**config.mk**
```make
export PLATFORM = ihp-sg13g2
export DESIGN_NAME = md_arbiter
export DESIGN_NICKNAME = d
export VERILOG_FILES = /design/src/rtl/md_arbiter.sv
export SDC_FILE = /design/constraint.sdc
export NUM_CORES = 1
export LEC_CHECK = 0
export BUFFER_PORTS_ARGS = -buffer_cell sg13g2_buf_4
export CAP_MARGIN = 20
export CORE_UTILIZATION = 25
export DETAILED_ROUTE_END_ITERATION = 6
export MAX_ROUTING_LAYER = Metal4
export PLACE_DENSITY_LB_ADDON = 0.05
export SYNTH_ARGS = -nofsm -noshare
export SYNTH_HDL_FRONTEND = slang
export SYNTH_SLANG_ARGS = --single-unit
export TNS_END_PERCENT = 10
```
**constraint.sdc**
```tcl
create_clock -name clk -period 1 [get_ports clk]
set_input_delay 0.2 -clock clk [delete_from_list [all_inputs] [get_ports clk]]
set_output_delay 0.2 -clock clk [all_outputs]
set_load 0.05 [all_outputs]
```
**src/rtl/md_arbiter.sv**
```systemverilog
// md_arbiter: two-requester front end for a shared multiply/divide unit.
//
// One operation is in flight at a time. An IDLE cycle picks a winner, accepts
// it combinationally (reqN_ready), latches op/operands/owner, then either
// starts the unit (legal op) or answers straight away with rsp_err (illegal op).
//
// Ports:
//   clk, reset          clock; synchronous active-high reset
//   reqN_valid/op/a/b   requester N operation (N = 0, 1); op 0..3 legal
//   reqN_ready          accept strobe, only in IDLE and only for the winner
//   rspN_valid          one-cycle completion pulse to requester N
//   rsp_hi/lo, rsp_err  shared result bus, meaningful with a rspN_valid
//   md_start/op/a/b     command to the shared unit (start is a 1-cycle pulse)
//   md_busy/hi/lo       unit status and result
//   owner               requester currently being served
//
// Configuration: define MD_ARB_ROUND_ROBIN_EN for round-robin arbitration on
// conflict; otherwise requester 0 has fixed priority.
module md_arbiter (
    input  logic        clk,
    input  logic        reset,
    input  logic        req0_valid,
    input  logic [2:0]  req0_op,
    input  logic [31:0] req0_a,
    input  logic [31:0] req0_b,
    output logic        req0_ready,
    input  logic        req1_valid,
    input  logic [2:0]  req1_op,
    input  logic [31:0] req1_a,
    input  logic [31:0] req1_b,
    output logic        req1_ready,
    output logic        rsp0_valid,
    output logic        rsp1_valid,
    output logic [31:0] rsp_hi,
    output logic [31:0] rsp_lo,
    output logic        rsp_err,
    output logic        md_start,
    output logic [2:0]  md_op,
    output logic [31:0] md_a,
    output logic [31:0] md_b,
    input  logic        md_busy,
    input  logic [31:0] md_hi,
    input  logic [31:0] md_lo,
    output logic        owner
);

    typedef enum logic [1:0] {StIdle, StIssue, StRun, StResp} state_e;

    state_e      state_q, state_d;
    logic [2:0]  op_q, op_d;
    logic [31:0] a_q, a_d;
    logic [31:0] b_q, b_d;
    logic        owner_q, owner_d;
`ifdef MD_ARB_ROUND_ROBIN_EN
    logic        last_grant_q, last_grant_d;
`endif

    logic        any_req;
    logic        win;
    logic [2:0]  win_op;
    logic [31:0] win_a;
    logic [31:0] win_b;

    // Winner selection; win is only meaningful while any_req is set.
    always_comb begin
        any_req = req0_valid | req1_valid;
`ifdef MD_ARB_ROUND_ROBIN_EN
        if (req0_valid && req1_valid) begin
            win = ~last_grant_q;
        end else begin
            win = ~req0_valid;
        end
`else
        win = ~req0_valid;
`endif
        win_op = win ? req1_op : req0_op;
        win_a  = win ? req1_a  : req0_a;
        win_b  = win ? req1_b  : req0_b;
    end

    always_comb begin
        state_d    = state_q;
        op_d       = op_q;
        a_d        = a_q;
        b_d        = b_q;
        owner_d    = owner_q;
`ifdef MD_ARB_ROUND_ROBIN_EN
        last_grant_d = last_grant_q;
`endif
        req0_ready = 1'b0;
        req1_ready = 1'b0;
        rsp0_valid = 1'b0;
        rsp1_valid = 1'b0;
        rsp_hi     = '0;
        rsp_lo     = '0;
        rsp_err    = 1'b0;
        md_start   = 1'b0;

        unique case (state_q)
            StIdle: begin
                if (any_req) begin
                    req0_ready = ~win;
                    req1_ready = win;
                    op_d       = win_op;
                    a_d        = win_a;
                    b_d        = win_b;
                    owner_d    = win;
`ifdef MD_ARB_ROUND_ROBIN_EN
                    last_grant_d = win;
`endif
                    // Ops 4..7 never reach the unit.
                    state_d    = win_op[2] ? StResp : StIssue;
                end
            end
            StIssue: begin
                md_start = 1'b1;
                state_d  = StRun;
            end
            StRun: begin
                // Unit raises busy the cycle after start, so the first RUN
                // cycle never sees a stale busy=0.
                if (!md_busy) begin
                    state_d = StResp;
                end
            end
            StResp: begin
                rsp0_valid = ~owner_q;
                rsp1_valid = owner_q;
                if (op_q[2]) begin
                    rsp_err = 1'b1;
                end else begin
                    rsp_hi = md_hi;
                    rsp_lo = md_lo;
                end
                state_d = StIdle;
            end
            default: state_d = StIdle;
        endcase
    end

    always_ff @(posedge clk) begin
        if (reset) begin
            state_q <= StIdle;
            op_q    <= '0;
            a_q     <= '0;
            b_q     <= '0;
            owner_q <= 1'b0;
`ifdef MD_ARB_ROUND_ROBIN_EN
            // Requester 0 wins the first conflict after reset.
            last_grant_q <= 1'b1;
`endif
        end else begin
            state_q <= state_d;
            op_q    <= op_d;
            a_q     <= a_d;
            b_q     <= b_d;
            owner_q <= owner_d;
`ifdef MD_ARB_ROUND_ROBIN_EN
            last_grant_q <= last_grant_d;
`endif
        end
    end

    assign md_op = op_q;
    assign md_a  = a_q;
    assign md_b  = b_q;
    assign owner = owner_q;

endmodule

```
After elaboration in Yosys (flattened, before gate mapping)
Index checks and enable logic that the tools add are counted.
Storage, ports and cells
  flip-flop bits (word level): 70
  output and inout bits: 138
Operators by class
  reductions and logical operators: 3
  bitwise operators: 3
  muxes and demuxes: 20
  eq/ne operators: 5
Operator list (number)
  32-bit two-way mux: 6
  1-bit two-way mux: 9
  2-bit one-hot mux with 4 select lines: 1
  2-bit two-way mux: 3
  2-bit == test (second input constant): 2
  2-bit != test (second input constant): 2
  2-bit AND reduction: 2
  3-bit two-way mux: 1
  2-bit by 1-bit == test with 1-bit output (second input constant): 1
  2-bit zero test: 1
  1-bit inverter: 2
  1-bit bitwise OR: 1

Logic depth before layout (Yosys ltp)
Gate-level depths: netlist of the first run.
  word-level depth: 4
  mapped depth: 7
  mapped depth without buffers: 3

Worst setup path after synthesis of the first run
OpenSTA, ideal clock, no wires.
  path kind: register to output
  from: register state_q[1]
  to: output port req1_ready
  path slack: -282 ps
  required time: 800 ps
  arrival time: 1082 ps
  cell stages (with the launch flop): 7
  cell sequence: dfrbpq_1 > buf_8 > or2_1 > buf_4 > buf_8 > buf_16 > nor3_1
On the way
  word-level cells in the longest chain between the ends: 2
RTL lines
  start, declared: line 49  | state_e state_q, state_d;
  start signal, assigned: line 143  | state_q <= StIdle;
  start signal, assigned: line 153  | state_q <= state_d;
  2-bit zero test: line 99  | unique case (state_q)
  1-bit two-way mux: line 99
  end, declared: line 31  | output logic req1_ready,
Every way passes these cells.

Worst setup path after layout of the first run
  from: register state_q[1]
  to: output port rsp_hi[24]
On the way
  word-level cells in the longest chain between the ends: 2
RTL lines
  2-bit == test: line 99
  32-bit two-way mux: line 99
  end, declared: line 34  | output logic [31:0] rsp_hi,
Every way passes these cells.

==> results of run 1 <==
[through the flow]
step                instances  hold slack (ns)  setup WS (ns)  cell area, um^2
CTS                       962           0.0786         -0.268            15700
detailed placement        933            0.287         -0.159            14100
floorplan                 549            0.293        -0.0610             8670
global placement          931            0.284        -0.0306            14000
finish                    964           0.0991         -0.242            16100
global route              964           0.0810         -0.308            16100
[final cells by class]
class | count | area, um^2 | share of cell area [%]
Clock buffer | 17 | 749 | 4.65
Timing Repair Buffer | 444 | 7150 | 44.3
Clock inverter | 10 | 54.4 | 0.338
Multi-Input combinational cell | 353 | 4230 | 26.2
Tie cell | 70 | 508 | 3.15
Sequential cell | 70 | 3430 | 21.3
[flip-flops by register name, summed over array words and instances (netlist names)]
| signal | flops |
|---|---|
| md_a | 32 |
| md_b | 32 |
| md_op | 3 |
| state_q | 2 |
| owner | 1 |
[metal layers]
metal | global-route usage, % | wire (um) | vias to the layer above
Metal1 | - | - | 2642
Metal2 | 21.8 | 17300 | 2287
Metal3 | 13.5 | 13500 | 67
Metal4 | 0.370 | 840 | 0
Metal5 | - | 0 | -
[worst paths after layout]
path / from / to / slack [ns] / cells after the start
worst max-delay path: state_q[1]$_SDFFE_PP0P_ / rsp_hi[24] / -0.24 / 6
worst min register to register: md_a[0]$_SDFFE_PP0P_ / md_a[0]$_SDFFE_PP0P_ / 0.29 / 2
worst min-delay path: reset / md_b[29]$_SDFFE_PP0P_ / 0.1 / 2
worst max register to register: state_q[0]$_SDFFE_PP0P_ / md_a[9]$_SDFFE_PP0P_ / 0.01 / 7
[cell usage after synthesis, drive strengths merged (2+ instances only)]
master  instances
nor3          137
dfrbpq         70
and2           69
a21oi          68
mux2           66
buf            56
nor2            4
nand2           2
nor2b           2
or2             2
[power groups by stage]
stage,Clock [uW],Combinational [uW],Sequential [uW]
6_report,3450,3270,4360
5_1_grt,3650,3480,4390
4_1_cts,3530,3150,4360
3_5_place_dp,0,2990,4390
3_3_place_gp,0,2980,4380
2_1_floorplan,0,1120,4890
[cell usage in the layout (no fill, tap or decap), drive strengths merged]
cell type    n
a21oi       68
a221oi       1
and2        69
buf        461
dfrbpq      70
inv         10
mux2        66
nand2        2
nor2         4
nor2b        2
nor3       137
nor4         1
o21ai        1
or2          2
tiehi       70
[cells by family after synthesis]
kind of cell           synth area share [%]
AO/OA/AOI/OAI                          7.85
buffers and inverters                  10.5
other                                0.0890
multiplexers                           14.7
flip-flops                             42.0
AND/OR/NAND/NOR                        24.8
[critical path, cell delays in order, from the launching register on]
cell,delay (ns)
dfrbpq_2,0.19
nand2_2,0.06
nor2_2,0.09
buf_8,0.11
buf_8,0.08
and2_1,0.11
buf_8,0.10
[what timing repair did]
action                                  4_1_cts  5_1_grt
endpoints found under the setup margin      106      130
pin swaps                                    61       16
resized for setup                            92       71
setup buffers                                 2        2
==> run_results.csv, run 1 <==
group,metric,value,unit
outcome,status,"finished with violations",
outcome,violations,"max-fanout violations, negative setup slack",
placed_design,portBuffers,340,
route,drc,0,
synth,yosysSeqAreaShare,42.0,%
synth,yosysUniqueCellTypes,20,
clocking,hold_buffers,0,
die,num_io_pins,341,
synth,netlist_instances,480,
synth,yosys_warnings,1,
worst_setup_path,cp_data_required_time,0.80,ns
clocking,insertion_delay,0.29,ns
min_path,hold_class,"primary input to flip-flop",
die,tapCellCount,0,
timing,fin_setup_tns,-14.69,ns
worst_setup_path,start_kind,"flip-flop",
timing,slew_headroom,91.5,%
synth,synth_area,8160,um^2
synth,yosys_most_used_dff,"dfrbpq_1",
timing,setup_ws,-0.242,ns
timing,skew,0.00282,ns
timing,fin_crit,1.24,ns
die,rows,47,
grt,grt_usage,12.0,%
layout,n_antenna_cell,0,
die,die-area,46500,um^2
worst_setup_path,crit_fanout,7,
route,ant_nets,0,
pwr,p_sw_share,25.4,%
clocking,cts_root_buffer,"buf_8",
timing,hold_violations,0,
clocking,htree_levels,4,
route,via_per_inst,5.18,
grt,grt.overflow.total,0,
clocking,cts_buffers,17,
route,routedWlPerCell,32.8,um
synth,synth_area_leader_cell,"dfrbpq_1",
timing,finalSetupViolations,69,
die,initial_core_util,25.5,%
die,core_area,32000,um^2
route,first_iter_violations,219,
pwr,leakage,1.18,uW
timing,min_period_over_period,124,%
clocking,path_clk_slew,0.03,ns
clocking,cts_tree,"built",
route,vias,4996,
run,max_cap_viol_count,0,
route,drt_pre_antenna_iters,4,
timing,max_freq,805,MHz
pwr,seqPwrFrac,39.4,%
route,drt_wl_total,31600,um
worst_setup_path,worst-setup-path-type,"flip-flop to output pin",
layout,areaGrowthSynthToFinish,97.6,%
grt,antenna_found_initial,0,
pwr,vdd_drop_max,11.3,mV
synth,synth_top_area_share,42.0,%
layout,fillers,1828,
layout,final_layout_size_suffix_gt1_share,52.2,%
worst_setup_path,end_kind,"output pin",
timing,drv_fanout,1,
grt,grt_max_degree,17,
pwr,p_total,11100,uW
synth,synth_area_leaders,"dfrbpq_1, mux2_1, nor3_1, and2_1, a21oi_1",
timing,rsz0062_at_grt,"yes",
worst_setup_path,crit_arrival,1.04,ns
pwr,power.share.clock,31.1,%
pwr,internal-power,8270,uW
grt,grt_first_pass_wirelength,43900,um
layout,utilization,50.4,%
layout,nets,1159,
synth,ys_ff_latch,70,
die,die_w,216,um
pwr,p_comb_share,29.5,%
pwr,powerDensity,687,nW/um^2
grt,first_global_vias,5541,
clocking,clk_path_buf_depth,2,
placed_design,gp_congestion,0.741,
timing,slew_viol_final,0,
pwr,p_sw,2810,uW
placed_design,dp_hpwl,27100,um
timing,worst_pin_slew,0.213,ns
die,die_h,216,um
clocking,clock-sinks,70,
synth,avgSynthCellArea,17.0,um^2
No activity file was read; power rests on OpenSTA's default activity.
==> inputs of run 2 (changes only) <==
- MAX_ROUTING_LAYER: Metal4 -> unset
==> run_results.csv, run 2 (synthesized netlist as in run 1, its figures left out) <==
group,metric,value,unit
pwr,vdd_drop_max,11.3,mV
route,first_iter_violations,188,
placed_design,gp_congestion,0.587,
timing,finalSetupViolations,69,
placed_design,placed_area,14100,um^2
timing,drv_fanout,1,
timing,worst_pin_slew,0.212,ns
die,core_area,32000,um^2
layout,areaGrowthSynthToFinish,95.0,%
route,metal4_length,544,um
worst_setup_path,crit_start,"state_q[0]$_SDFFE_PP0P_",
worst_setup_path,crit_fanout,5,
worst_setup_path,cp_data_required_time,0.80,ns
timing,min_period_over_period,124,%
route,vias,4971,
grt,grt.overflow.total,0,
worst_setup_path,end_kind,"output pin",
die,rows,47,
clocking,cts_buffers,17,
clocking,insertion_delay,0.29,ns
min_path,hp-start,"reset",
die,num_io_pins,341,
pwr,leakage,1.19,uW
placed_design,dp_hpwl,27100,um
route,drt_wl_total,31600,um
layout,fillers,1851,
outcome,violations,"max-fanout violations, negative setup slack",
clocking,hold_buffers,0,
min_path,hold_class,"primary input to flip-flop",
layout,most-common-layout-cells,"buf_4, buf_8, nor3_1",
grt,first_global_vias,5469,
layout,n_antenna_cell,0,
outcome,status,"finished with violations",
layout,layout_commonest_cell,"buf_4",
layout,final_cells,962,
route,drc,0,
worst_setup_path,worst-setup-path-type,"flip-flop to output pin",
die,die-area,46500,um^2
layout,nets,1157,
timing,hold_violations,0,
die,die_w,216,um
die,initial_core_util,25.5,%
timing,skew,0.00253,ns
route,drt_pre_antenna_iters,4,
timing,rsz0062_at_grt,"yes",
clocking,clock-sinks,70,
grt,grt_max_degree,17,
placed_design,portBuffers,340,
timing,setup_ws,-0.242,ns
grt,grt_first_pass_wirelength,43900,um
route,wl_metal2,17500,um
clocking,cts_root_buffer,"buf_8",
grt,antenna_found_initial,0,
die,die_h,216,um
worst_setup_path,start_kind,"flip-flop",
timing,fin_crit,1.24,ns
route,wl_metal3,13500,um
layout,final_layout_size_suffix_gt1_share,49.8,%
worst_setup_path,crit_arrival,1.04,ns
clocking,cts_tree,"built",
route,via_per_inst,5.17,
timing,fin_setup_tns,-14.84,ns
route,routedWlPerCell,32.8,um
grt,grt_usage,8.68,%
timing,slew_headroom,91.6,%
route,ant_nets,0,
die,tapCellCount,0,
clocking,path_clk_slew,0.03,ns
worst_setup_path,r2r_start,"state_q[0]$_SDFFE_PP0P_",
layout,final_cell_area,15900,um^2
timing,slew_viol_final,0,
run,max_cap_viol_count,0,
pwr,powerDensity,692,nW/um^2
timing,max_freq,805,MHz
placed_design,dpl.cell_count,933,
timing,timing.hold.ws,0.0967,ns
clocking,htree_levels,4,
clocking,clk_path_buf_depth,2,
## run 2: changes by cell type in the layout (fill, tap and decap cells not counted), sizes merged
cell,change
buf,-2
## run 2: repair_timing
action / 4_1_cts / 5_1_grt
gates resized for setup: 92 / 42
setup buffers: 2 / 0
setup endpoints to repair: 106 / 130
pin swaps: 61 / 11
## run 2: final cells by class
cell class,count,area [um^2],area share [%]
repair buffers,442,7090,44.6
clock inverters,10,54.4,0.342
tie cells,70,508,3.19
multi-input cells,353,4070,25.6
flip-flops and latches,70,3430,21.6
clock buffers,17,749,4.71
## run 2: worst max-delay path: stages (launching register included)
cell	delay [ns]
dfrbpq_2	0.18
buf_2	0.10
or2_1	0.14
buf_8	0.10
nor3_2	0.11
buf_8	0.11
## run 2: worst paths after layout
path / endpoint / slack [ns] / cells after the start
max: req1_ready / -0.24 / 5
min: md_b[21]$_SDFFE_PP0P_ / 0.1 / 2
max reg2reg: md_b[9]$_SDFFE_PP0P_ / 0.03 / 7
min reg2reg: md_a[0]$_SDFFE_PP0P_ / 0.29 / 2
## run 2: power breakdown
group	total, uW	internal, uW	switching (uW)
logic	3200	1570	1620
clock network	3450	2420	1030
registers	4360	4230	135
total	11000	8220	2790
## run 2: routing by layer
metal	GRT usage, %	vias to the layer above	part of all wire, %
Metal1	-	2633	-
Metal2	21.8	2288	55
Metal3	13.4	50	43
Metal4	0.437	0	1.7
Metal5	0	-	0
## run 2: metrics by stage
step | power (uW) | setup slack, ns | utilization, %
floorplan | 6010 | -0.0610 | -
global placement | 7360 | -0.0306 | 43.9
detailed placement | 7380 | -0.159 | 43.9
CTS | 11000 | -0.268 | 49.0
global route | 11400 | -0.312 | 49.7
finish | 11000 | -0.242 | 49.7
